**config.mk**
```make
export PLATFORM = ihp-sg13g2
export DESIGN_NAME = pa_clk_ratio_gen_flat
export DESIGN_NICKNAME = d
export VERILOG_FILES = /design/src/rtl/pa_clk_ratio_gen_pkg.sv /design/src/rtl/pa_clk_ratio_gen_if.sv /design/src/rtl/pa_clk_ratio_gen.sv /design/src/flat_wrapper.sv
export SDC_FILE = /design/constraint.sdc
export NUM_CORES = 1
export LEC_CHECK = 0
export ABC_CLOCK_PERIOD_IN_PS = 2100
export BUFFER_PORTS_ARGS = -buffer_cell sg13g2_buf_4
export CORE_AREA = 24 24 87 90
export CTS_CLUSTER_SIZE = 4
export DETAILED_ROUTE_END_ITERATION = 8
export DIE_AREA = 0 0 111 114
export HOLD_SLACK_MARGIN = 0.03
export PLACE_DENSITY = 0.54
export SYNTH_ARGS = -nofsm -noshare
export SYNTH_HDL_FRONTEND = slang
export SYNTH_SLANG_ARGS = --single-unit
```
**constraint.sdc**
```tcl
create_clock -name forever_cpuclk -period 2.1 [get_ports forever_cpuclk]
set_input_delay 0.21 -clock forever_cpuclk [delete_from_list [all_inputs] [get_ports forever_cpuclk]]
set_output_delay 0.21 -clock forever_cpuclk [all_outputs]
set_load 0.05 [all_outputs]
```
**src/rtl/pa_clk_ratio_gen_pkg.sv**
```systemverilog
// pa_clk_pkg: shared FSM encoding and default widths for the clock-ratio generator and its consumers
package pa_clk_pkg;
  localparam int RATIO_W_DEF = 3;
  localparam int RST_SEL_DEF = 0;
  typedef enum logic [1:0] {
    IDLE = 2'd0,
    PEND = 2'd1,
    ACK  = 2'd2,
    DROP = 2'd3
  } state_t;
endpackage

```
**src/rtl/pa_clk_ratio_gen_if.sv**
```systemverilog
// pa_clk_ratio_gen_if: ratio-change handshake and enable strobes of the clock-ratio generator
interface pa_clk_ratio_gen_if #(
  parameter int RATIO_W = pa_clk_pkg::RATIO_W_DEF
);
  logic [RATIO_W-1:0] ratio_sel;
  logic               ratio_req;
  logic               ratio_ack;
  logic [RATIO_W-1:0] ratio_cur;
  logic               clk_en;
  logic               clk_en_pre;
  modport master (output ratio_sel, ratio_req, input ratio_ack, ratio_cur, clk_en, clk_en_pre);
  modport slave  (input ratio_sel, ratio_req, output ratio_ack, ratio_cur, clk_en, clk_en_pre);
endinterface

```
**src/rtl/pa_clk_ratio_gen.sv**
```systemverilog
// pa_clk_ratio_gen: programmable cpuclk enable strobe; ratio changes land only on period boundaries
module pa_clk_ratio_gen
  import pa_clk_pkg::*;
#(
  parameter int RATIO_W = RATIO_W_DEF,
  parameter int RST_SEL = RST_SEL_DEF
) (
  input logic              forever_cpuclk,
  input logic              cpurst,
  pa_clk_ratio_gen_if.slave rif
);
  state_t             state;
  logic [RATIO_W-1:0] cnt;
  logic [RATIO_W-1:0] sel_pend;
  logic [RATIO_W-1:0] ratio_cur;
  logic               clk_en;
  logic               clk_en_pre;
  logic               ratio_ack;
  logic               cnt_zero;
  assign cnt_zero       = cnt == '0;
  assign rif.ratio_cur  = ratio_cur;
  assign rif.clk_en     = clk_en;
  assign rif.clk_en_pre = clk_en_pre;
  assign rif.ratio_ack  = ratio_ack;
  // apply shares the cnt==0 edge with the old period's final strobe, so the reload takes the new N-1
  always_ff @(posedge forever_cpuclk) begin
    if (cpurst) begin
      state      <= IDLE;
      cnt        <= '0;
      sel_pend   <= '0;
      ratio_cur  <= RATIO_W'(RST_SEL);
      clk_en     <= 1'b0;
      clk_en_pre <= 1'b0;
      ratio_ack  <= 1'b0;
    end else begin
      clk_en     <= cnt_zero;
      clk_en_pre <= (ratio_cur != '0) && (cnt == RATIO_W'(1));
      cnt        <= cnt_zero ? ratio_cur : cnt - 1'b1;
      ratio_ack  <= 1'b0;
      case (state)
        IDLE: if (rif.ratio_req) begin
          sel_pend <= rif.ratio_sel;
          state    <= PEND;
        end
        PEND: if (cnt_zero) begin
          ratio_cur <= sel_pend;
          cnt       <= sel_pend;
          ratio_ack <= 1'b1;
          state     <= ACK;
        end
        ACK:  state <= rif.ratio_req ? DROP : IDLE;
        DROP: state <= rif.ratio_req ? DROP : IDLE;
        default: state <= IDLE;
      endcase
    end
  end
endmodule
```
**src/flat_wrapper.sv**
```systemverilog
// flat-port wrapper written by rule: the top's interface ports become plain ports
module pa_clk_ratio_gen_flat import pa_clk_pkg::*;
#(
  parameter int RATIO_W = RATIO_W_DEF,
  parameter int RST_SEL = RST_SEL_DEF
)
  (forever_cpuclk, cpurst, rif_ratio_sel, rif_ratio_req, rif_ratio_ack, rif_ratio_cur, rif_clk_en, rif_clk_en_pre);
  pa_clk_ratio_gen_if #(.RATIO_W(RATIO_W)) rif_i ();
  input logic forever_cpuclk;
  input logic cpurst;
  input wire logic [$bits(rif_i.ratio_sel)-1:0] rif_ratio_sel;
  input wire logic [$bits(rif_i.ratio_req)-1:0] rif_ratio_req;
  output wire logic [$bits(rif_i.ratio_ack)-1:0] rif_ratio_ack;
  output wire logic [$bits(rif_i.ratio_cur)-1:0] rif_ratio_cur;
  output wire logic [$bits(rif_i.clk_en)-1:0] rif_clk_en;
  output wire logic [$bits(rif_i.clk_en_pre)-1:0] rif_clk_en_pre;
  assign rif_i.ratio_sel = rif_ratio_sel;
  assign rif_i.ratio_req = rif_ratio_req;
  assign rif_ratio_ack = rif_i.ratio_ack;
  assign rif_ratio_cur = rif_i.ratio_cur;
  assign rif_clk_en = rif_i.clk_en;
  assign rif_clk_en_pre = rif_i.clk_en_pre;
  pa_clk_ratio_gen #(.RATIO_W(RATIO_W), .RST_SEL(RST_SEL)) u_core (.forever_cpuclk(forever_cpuclk), .cpurst(cpurst), .rif(rif_i));
endmodule
```
==> flow_summary_export.csv, run 1 <==
group,metric,value,unit
timing,slew_headroom,93.9,%
worst_setup_path,r2r-end,"u_core.rif.ratio_cur[0]",
routing,via_per_inst,5.45,
power,p_int,445,uW
job,drv_cap,0,
worst_setup_path,r2r_setup_slack,1.23,ns
grt,grt_usage,2.38,%
worst_setup_path,ff2ff_path_depth,3,
grt,grt-ovfl-total,0,
power,power_density,364,mW/mm^2
synth,yosysSeqAreaShare,55.3,%
floorplan,nWellTaps,0,
cts,cts.sinks,14,
cts,cts_tree,"built",
synth,synthFlopType,"dfrbpq_1",
synth,synth_top_area_share,55.3,%
timing,drv_fanout,0,
synth,yosysTopAreaCell,"dfrbpq_1",
cts,cts_setup_buffers,0,
routing,drcViolationCount,0,
timing,finalClockSkew,0.000820,ns
routing,firstDrtPassIters,4,
floorplan,io_pins,12,
worst_setup_path,worst-path-max-fanout,6,
timing,tns,0,ns
min_path,worstHoldPathType,"in2reg",
worst_setup_path,critPathTopFamily,"simple AND/OR/NAND/NOR gates",
power,swShare,18.2,%
placed_design,gp_congestion,0.489,
timing,setup_viol,0,
worst_setup_path,critPathCapture,"u_core.rif.ratio_cur[0]",
cts,cts.htree.levels,1,
worst_setup_path,path_cells,"nor3_2 -> and2_1 -> mux2_1",
power,p_clk_share,14.7,%
worst_setup_path,crit_path_start,"u_core.cnt[0]",
routing,vias,518,
grt,grt_max_degree,9,
power,irDropWorstVdd,1.29,mV
synth,synth_most_common_cell,"dfrbpq_1",
synth,netlist_instances,69,
worst_setup_path,path_buf_inv,0,
synth,synth_warnings,1,
cts,cts_resized,0,
finish,drive_gt1_share,16.8,%
placed_design,dpl.hpwl,1.58,mm
grt,grt_first_pass_wirelength,3.18,mm
floorplan,die_area,0.0127,sq mm
floorplan,core,0.00380,sq mm
timing,worstMarginPinSlew,0.152,ns
finish,fin_cells,95,
routing,ant_nets,0,
finish,num_antenna_cells,0,
power,power_frac_comb,13.7,%
routing,dr.first_iter.drc_count,49,
worst_setup_path,cp.depth,3,
run_status,run_status,"finished clean",
timing,finalHoldViolations,0,
finish,nets,103,
synth,avgSynthCellArea,18.0,sq um
finish,area_growth,20.5,%
synth,yosys-top-cells-area,"dfrbpq_1, mux2_1, nor2_1",
cts,path_clk_slew,0.08,ns
cts,root_buffer,"buf_2",
cts,cts.path.max_buffers,2,
worst_setup_path,path_class,"reg2reg",
worst_setup_path,crit_required,2.17,ns
worst_setup_path,endpoint_kind,"register",
worst_setup_path,crit_arrival,0.94,ns
finish,fill_cells,244,
cts,ctsHoldBuffers,0,
grt,grt_pass1_vias,561,
floorplan,die_w,111,um
synth,synth_cell_type_count,21,
routing,routedWlPerCell,20.2,um
floorplan,num_rows,16,
worst_setup_path,worstSetupStartpointType,"register",
placed_design,io_buffers,11,
synth,synth_common_cells,"dfrbpq_1, nor2_1, mux2_1, a21oi_1, inv_1",
synth,syn_area,0.00124,sq mm
timing,min_period,0.869,ns
cts,cts_buffers,3,
placed_design,dp_cells,92,
timing,fmax,1150,MHz
worst_setup_path,critical-path-max-stage-delay,0.25,ns
worst_setup_path,timing.rr.start,"u_core.cnt[0]",
timing,drv_slew,0,
timing,rsz0062_at_grt,"false",
floorplan,dieHeight,114,um
floorplan,start_util,32.6,%
cts,clk_latency,0.17,ns
routing,totalWireLength,1.92,mm
synth,synth_seq_cells,14,
timing,fin_crit_sh,41.4,%
power,power.switching,99.2,uW
power,pwr-share-seq,71.5,%
worst_setup_path,slowest_stage,"dfrbpq_1",
grt,antenna_found_initial,0,
power,leakage,0.149,uW
==> registers in the layout, summed over array words and instances, names as in the netlist <==
signal and cells:
u_core.rif.ratio_cur 3, u_core.sel_pend 3, u_core.rif.ratio_ack 1, u_core.state 2, u_core.cnt 3, u_core.rif.clk_en 1
u_core.rif.clk_en_pre 1
==> worst min-delay path by stage <==
stage / cells past startpoint / slack [ns] / endpoint / from
6_report: 2 / 0.16 / u_core.rif.ratio_ack / cpurst
5_1_grt: 2 / 0.14 / u_core.rif.ratio_ack / cpurst
4_1_cts: 2 / 0.15 / u_core.rif.ratio_ack / cpurst
3_5_place_dp: 2 / 0.30 / u_core.sel_pend[1] / u_core.sel_pend[1]
3_3_place_gp: 2 / 0.30 / u_core.sel_pend[0] / u_core.sel_pend[0]
2_1_floorplan: 2 / 0.28 / u_core.sel_pend[0] / u_core.sel_pend[0]
==> stage by stage <==
| stage | utilization (%) | total power, uW | setup slack (ns) | hold slack, ns | instance area (sq um) |
|---|---|---|---|---|---|
| after floorplan | - | 456 | 1.31 | 0.283 | 1330 |
| after global placement | 38.5 | 471 | 1.28 | 0.301 | 1470 |
| after detailed placement | 38.5 | 472 | 1.25 | 0.305 | 1470 |
| after CTS | 39.3 | 548 | 1.23 | 0.154 | 1490 |
| after global routing | 39.3 | 567 | 1.17 | 0.136 | 1490 |
| final | 39.3 | 544 | 1.23 | 0.161 | 1490 |
==> area by class of cell <==
class                           instances  area, sq um  share of cell area [%]
Clock buffer                            3         27.2                    1.82
Timing Repair Buffer                   13          174                    11.7
Multi-Input combinational cell         46          477                    32.0
Sequential cell                        14          686                    45.9
Inverter                                5         27.2                    1.82
Tie cell                               14          102                    6.80
==> worst reg2reg max path: cells and delay by family (launching register included) <==
| kind | cells | stage delay [ns] |
|---|---|---|
| and+or+nand+nor | 2 | 0.34 |
| DFF | 1 | 0.25 |
| muxes | 1 | 0.18 |
==> cell usage in the layout (no fill, tap or decap), drive strengths merged <==
cell type / instances
a21o: 1
a21oi: 5
a22oi: 1
and2: 1
buf: 16
dfrbpq: 14
inv: 5
mux2: 6
nand2b: 3
nand3: 3
nor2: 10
nor2b: 5
nor3: 3
nor4: 1
o21ai: 4
or2: 2
tiehi: 14
xnor2: 1
==> kinds of logic (layout without fill, tap and decap cells) <==
logic type	after synthesis	after routing	synth area share [%]
AOI/OAI and AO/OA	11	11	8.49
other	1	14	0.586
muxes	6	6	8.79
buffers and inverters	8	21	5.56
DFF	14	14	55.3
xor gates and xnor gates	1	1	1.17
and+or+nand+nor	28	28	20.1
==> layer usage <==
layer	vias to the layer above	routed length, um	global-route usage, %
Metal1	278	-	-
Metal2	226	918	5.86
Metal3	14	914	3.92
Metal4	0	84	0
Metal5	-	0	0
==> power groups by stage <==
stage                     clock network [uW]  registers, uW  logic [uW]
final                                   80.2            389        74.7
after global routing                    95.0            390        81.9
after CTS                               84.3            389        75.2
after detailed placement                   0            397        75.0
after global placement                     0            397        74.5
after floorplan                            0            405        50.3
(Power assumes the default switching activity.)
==> run 2: changes to the inputs <==
ABC_CLOCK_PERIOD_IN_PS = 800   (was 2100)
clock period = 0.8 ns   (was 2.1 ns; I/O delays follow)
==> flow_summary_export.csv, run 2 (synthesis results as in run 1) <==
group,metric,value,unit
worst_setup_path,r2r_setup_slack,0.06,ns
power,power.switching,259,uW
placed_design,io_buffers,11,
power,p_int,1190,uW
placed_design,place_ws,0.0278,ns
min_path,hp-start,"rif_ratio_sel[1]",
timing,slew_headroom,94.9,%
routing,vias,492,
timing,finalClockSkew,0.00659,ns
worst_setup_path,timing.rr.start,"u_core.state[0]",
min_path,min_path_cells,3,
grt,antenna_found_initial,0,
power,power_density,935,mW/mm^2
cts,ctsHoldBuffers,0,
routing,firstDrtPassIters,2,
worst_setup_path,r2r-end,"u_core.rif.ratio_cur[2]",
finish,nets,108,
min_path,worstHoldPathType,"in2reg",
min_path,hold_path_end,"u_core.sel_pend[1]",
job,drv_cap,0,
power,power.total,1440,uW
routing,totalWireLength,1.81,mm
power,irDropWorstVdd,5.97,mV
worst_setup_path,critPathTopFamily,"simple AND/OR/NAND/NOR gates",
cts,cts_buffers,3,
grt,grt_pass1_vias,552,
grt,grt_first_pass_wirelength,3.09,mm
cts,path_clk_slew,0.08,ns
worst_setup_path,path_class,"reg2reg",
finish,final_cell_mix,"tiehi, dfrbpq_1, buf_4, nor2_1",
power,power_frac_comb,15.0,%
floorplan,start_util,32.6,%
floorplan,core,0.00380,sq mm
floorplan,num_rows,16,
cts,cts_setup_buffers,0,
routing,ant_nets,0,
timing,min_period,0.744,ns
power,swShare,17.9,%
cts,cts_resized,0,
timing,worstMarginPinSlew,0.127,ns
worst_setup_path,worstSetupStartpointType,"register",
routing,drcViolationCount,0,
power,p_clk_share,14.5,%
floorplan,die_w,111,um
run_status,run_status,"finished clean",
timing,setup_viol,0,
worst_setup_path,crit_required,0.87,ns
grt,grt_max_degree,9,
timing,hold_slack,0.0722,ns
timing,fmax,1340,MHz
timing,tns,0,ns
finish,area_growth,24.7,%
timing,rsz0062_at_grt,"false",
cts,clk_latency,0.18,ns
worst_setup_path,slowest_stage,"dfrbpq_2",
finish,num_antenna_cells,0,
floorplan,dieHeight,114,um
worst_setup_path,endpoint_kind,"register",
worst_setup_path,worst-path-max-fanout,5,
timing,finalHoldViolations,0,
timing,drv_slew,0,
cts,root_buffer,"buf_2",
power,pwr-share-seq,70.5,%
finish,drive_gt1_share,22.0,%
worst_setup_path,path_cells,"nor2b_2 -> and2_2 -> mux2_1",
finish,top_regs,"u_core.cnt: 3 flops, u_core.rif.ratio_cur: 3 flops, u_core.sel_pend: 3 flops",
worst_setup_path,crit_arrival,0.81,ns
timing,worst_slack,0.0556,ns
finish,final_common_cell,"tiehi",
cts,cts.sinks,14,
timing,drv_fanout,0,
floorplan,die_area,0.0127,sq mm
cts,cts_tree,"built",
routing,dr.first_iter.drc_count,28,
placed_design,gp_congestion,0.489,
cts,cts.path.max_buffers,2,
routing,wl_metal3,889,um
cts,cts.htree.levels,1,
routing,metal4_length,29,um
worst_setup_path,path_buf_inv,0,
routing,metal2_length,890,um
floorplan,io_pins,12,
timing,fin_crit_sh,93.1,%
routing,routedWlPerCell,18.1,um
grt,grt-ovfl-total,0,
floorplan,nWellTaps,0,
routing,via_per_inst,4.92,
grt,grt_usage,2.33,%
power,leakage,0.148,uW
worst_setup_path,ff2ff_path_depth,3,
worst_setup_path,critical-path-max-stage-delay,0.22,ns
==> run 2: cell count changes in the layout (fill, tap and decap cells not counted) <==
| cell | delta |
|---|---|
| and2_1 | -1 |
| nor2b_2 | +1 |
| buf_1 | +4 |
| dfrbpq_2 | +2 |
| nor2b_1 | -1 |
| nand2b_1 | -1 |
| buf_2 | +1 |
| and2_2 | +1 |
| dfrbpq_1 | -2 |
| nand2b_2 | +1 |
==> run 2: cell type report <==
type	count	area, sq um
multi-input combinational	46	488
tie	14	102
timing repair buffer	18	212
sequential	14	689
fill	240	2260
clock buffer	3	27.2
inverter	5	27.2
==> run 2: per-layer routing <==
metal | up-vias | part of all wire [%] | track usage [%]
Metal4 | 0 | 1.6 | 0
Metal3 | 4 | 49 | 3.92
Metal5 | - | 0 | 0
Metal1 | 287 | - | -
Metal2 | 201 | 49 | 5.63
==> run 2: per-stage QoR <==
stage	util, %	area, sq um	std cells
after CTS	40.3	1530	100
after global placement	39.6	1500	97
final	40.6	1550	100
after floorplan	-	1330	82
after detailed placement	39.6	1500	97
after global routing	40.6	1550	100
==> run 2: how the worst max path moves through the flow <==
stage                               start                 endpoint  slack [ns]  cells past startpoint
after global routing        u_core.cnt[0]  u_core.rif.ratio_cur[2]       0.003                      3
final                     u_core.state[0]  u_core.rif.ratio_cur[2]        0.06                      3
after CTS                 u_core.state[0]  u_core.rif.ratio_cur[2]       0.003                      3
after global placement    u_core.state[0]  u_core.rif.ratio_cur[2]        0.03                      3
after floorplan             u_core.cnt[0]  u_core.rif.ratio_cur[2]        0.01                      4
after detailed placement  u_core.state[0]  u_core.rif.ratio_cur[1]        0.03                      3
==> run 2: tightest hold or removal path, stage by stage <==
cell,delay (ns)
buf_4,0.06
nand3_1,0.03
a21oi_1,0.05
==> run 2: power by group through the flow <==
stage | Combinational [uW] | Sequential [uW] | Clock, uW
final | 216 | 1020 | 209
after global routing | 239 | 1020 | 252
after detailed placement | 212 | 1040 | 0
after CTS | 212 | 1020 | 225
after global placement | 212 | 1040 | 0
after floorplan | 132 | 1060 | 0
==> run 3: changes to the inputs <==
BUFFER_PORTS_ARGS = not set   (was -buffer_cell sg13g2_buf_4)
DONT_BUFFER_PORTS = 1   (was not set)
PLACE_DENSITY = 0.51   (was 0.54)
==> flow_summary_export.csv, run 3 (synthesis results as in run 1) <==
group,metric,value,unit
worst_setup_path,critPathCapture,"u_core.rif.ratio_cur[1]",
worst_setup_path,crit_path_start,"u_core.state[0]",
cts,cts.htree.levels,1,
finish,num_antenna_cells,0,
routing,firstDrtPassIters,2,
cts,root_buffer,"buf_2",
finish,top_regs,"u_core.cnt: 3 flops, u_core.rif.ratio_cur: 3 flops, u_core.sel_pend: 3 flops",
timing,setup_viol,0,
worst_setup_path,worst-path-max-fanout,5,
timing,slew_headroom,91.2,%
grt,grt_usage,2.35,%
floorplan,dieHeight,114,um
timing,drv_fanout,0,
finish,finalInstanceArea,0.00152,sq mm
worst_setup_path,crit_required,0.87,ns
cts,cts.sinks,14,
timing,finalHoldViolations,0,
routing,ant_nets,0,
floorplan,core,0.00380,sq mm
worst_setup_path,critical-path-max-stage-delay,0.22,ns
floorplan,num_rows,16,
grt,grt_pass1_vias,514,
worst_setup_path,path_cells,"nor2b_2 -> and2_2 -> mux2_1",
finish,area_growth,22.4,%
routing,routedWlPerCell,20.2,um
floorplan,io_pins,12,
routing,metal2_length,1.08,mm
timing,worstMarginPinSlew,0.221,ns
worst_setup_path,slowest_stage,"dfrbpq_2",
job,drv_cap,0,
cts,cts.path.max_buffers,2,
timing,fin_crit_sh,93.3,%
finish,drive_gt1_share,13.3,%
routing,wl_metal3,902,um
grt,grt-ovfl-total,0,
cts,clk_latency,0.17,ns
placed_design,gp_congestion,0.487,
cts,cts_setup_buffers,0,
finish,nets,106,
worst_setup_path,r2r-end,"u_core.rif.ratio_cur[1]",
placed_design,postPlaceCellArea,0.00136,sq mm
floorplan,die_area,0.0127,sq mm
routing,via_per_inst,4.99,
routing,drcViolationCount,0,
routing,vias,489,
min_path,min_path_cells,2,
power,leakage,0.147,uW
finish,utilization,39.9,%
cts,cts_buffers,3,
grt,grt_max_degree,12,
finish,final_cell_mix,"tiehi, dfrbpq_1, nor2_1, buf_1",
cts,cts_tree,"built",
worst_setup_path,crit_arrival,0.81,ns
routing,metal4_length,0,um
worst_setup_path,r2r_setup_slack,0.05,ns
routing,totalWireLength,1.98,mm
grt,antenna_found_initial,0,
placed_design,dp_cells,88,
worst_setup_path,worstSetupStartpointType,"register",
timing,drv_slew,0,
worst_setup_path,path_class,"reg2reg",
floorplan,die_w,111,um
power,irDropWorstVdd,6.57,mV
timing,finalClockSkew,0.00232,ns
worst_setup_path,endpoint_kind,"register",
floorplan,start_util,32.6,%
finish,final_common_cell,"tiehi",
timing,tns,0,ns
cts,path_clk_slew,0.07,ns
worst_setup_path,ff2ff_path_depth,3,
floorplan,nWellTaps,0,
timing,fmax,1340,MHz
finish,fin_cells,98,
run_status,run_status,"finished clean",
routing,dr.first_iter.drc_count,18,
placed_design,io_buffers,0,
worst_setup_path,timing.rr.start,"u_core.state[0]",
grt,grt_first_pass_wirelength,3.22,mm
timing,min_period,0.746,ns
power,power_density,948,mW/mm^2
min_path,worstHoldPathType,"in2reg",
timing,rsz0062_at_grt,"false",
-- run 3: worst min path at each step --
stage	startpoint	endpoint
after floorplan	rif_ratio_sel[0]	u_core.sel_pend[0]
after global placement	cpurst	u_core.sel_pend[0]
after detailed placement	cpurst	u_core.rif.ratio_ack
after CTS	rif_ratio_req	u_core.state[1]
after global routing	cpurst	u_core.rif.ratio_cur[2]
final	cpurst	u_core.rif.ratio_cur[2]
-- run 3: per-layer routing --
metal	vias to the layer above	global-route usage [%]	part of all wire, %
Metal5	-	0	0
Metal4	0	0	0
Metal1	284	-	-
Metal2	205	5.75	54
Metal3	0	3.89	46
-- run 3: timing repair --
action | in CTS | in global routing
hold endpoints to repair | 11 | 1
endpoints found under the setup margin | 0 | 9
gates resized for setup | 0 | 9
hold buffers | 5 | 1
-- run 3: layout make-up --
cell class	instances	area, sq um
clock buffer	3	27.2
multi-input combinational	46	492
tie	14	102
fill	249	2290
timing repair buffer	16	178
sequential	14	691
inverter	5	27.2
-- run 3: power by group --
| part | switching [uW] | total (uW) | internal, uW |
|---|---|---|---|
| logic | 88.3 | 191 | 103 |
| registers | 38.0 | 1040 | 1000 |
| clock network | 132 | 207 | 75.5 |
| total | 258 | 1440 | 1180 |
-- run 3: worst max-delay path: cells and delay by family (launching register included) --
family,cells,cell delay [ns]
simple gates,2,0.25
flops,1,0.22
mux,1,0.17
-- run 3: through the flow --
| step | power [uW] | setup WS [ns] | hold slack (ns) |
|---|---|---|---|
| 3_5_place_dp | 1210 | 0.0357 | 0.143 |
| 2_1_floorplan | 1200 | 0.0133 | 0.187 |
| 4_1_cts | 1430 | 0.0180 | 0.0372 |
| 5_1_grt | 1500 | 0.00534 | 0.0370 |
| 3_3_place_gp | 1210 | 0.0517 | 0.145 |
| 6_report | 1440 | 0.0538 | 0.0544 |
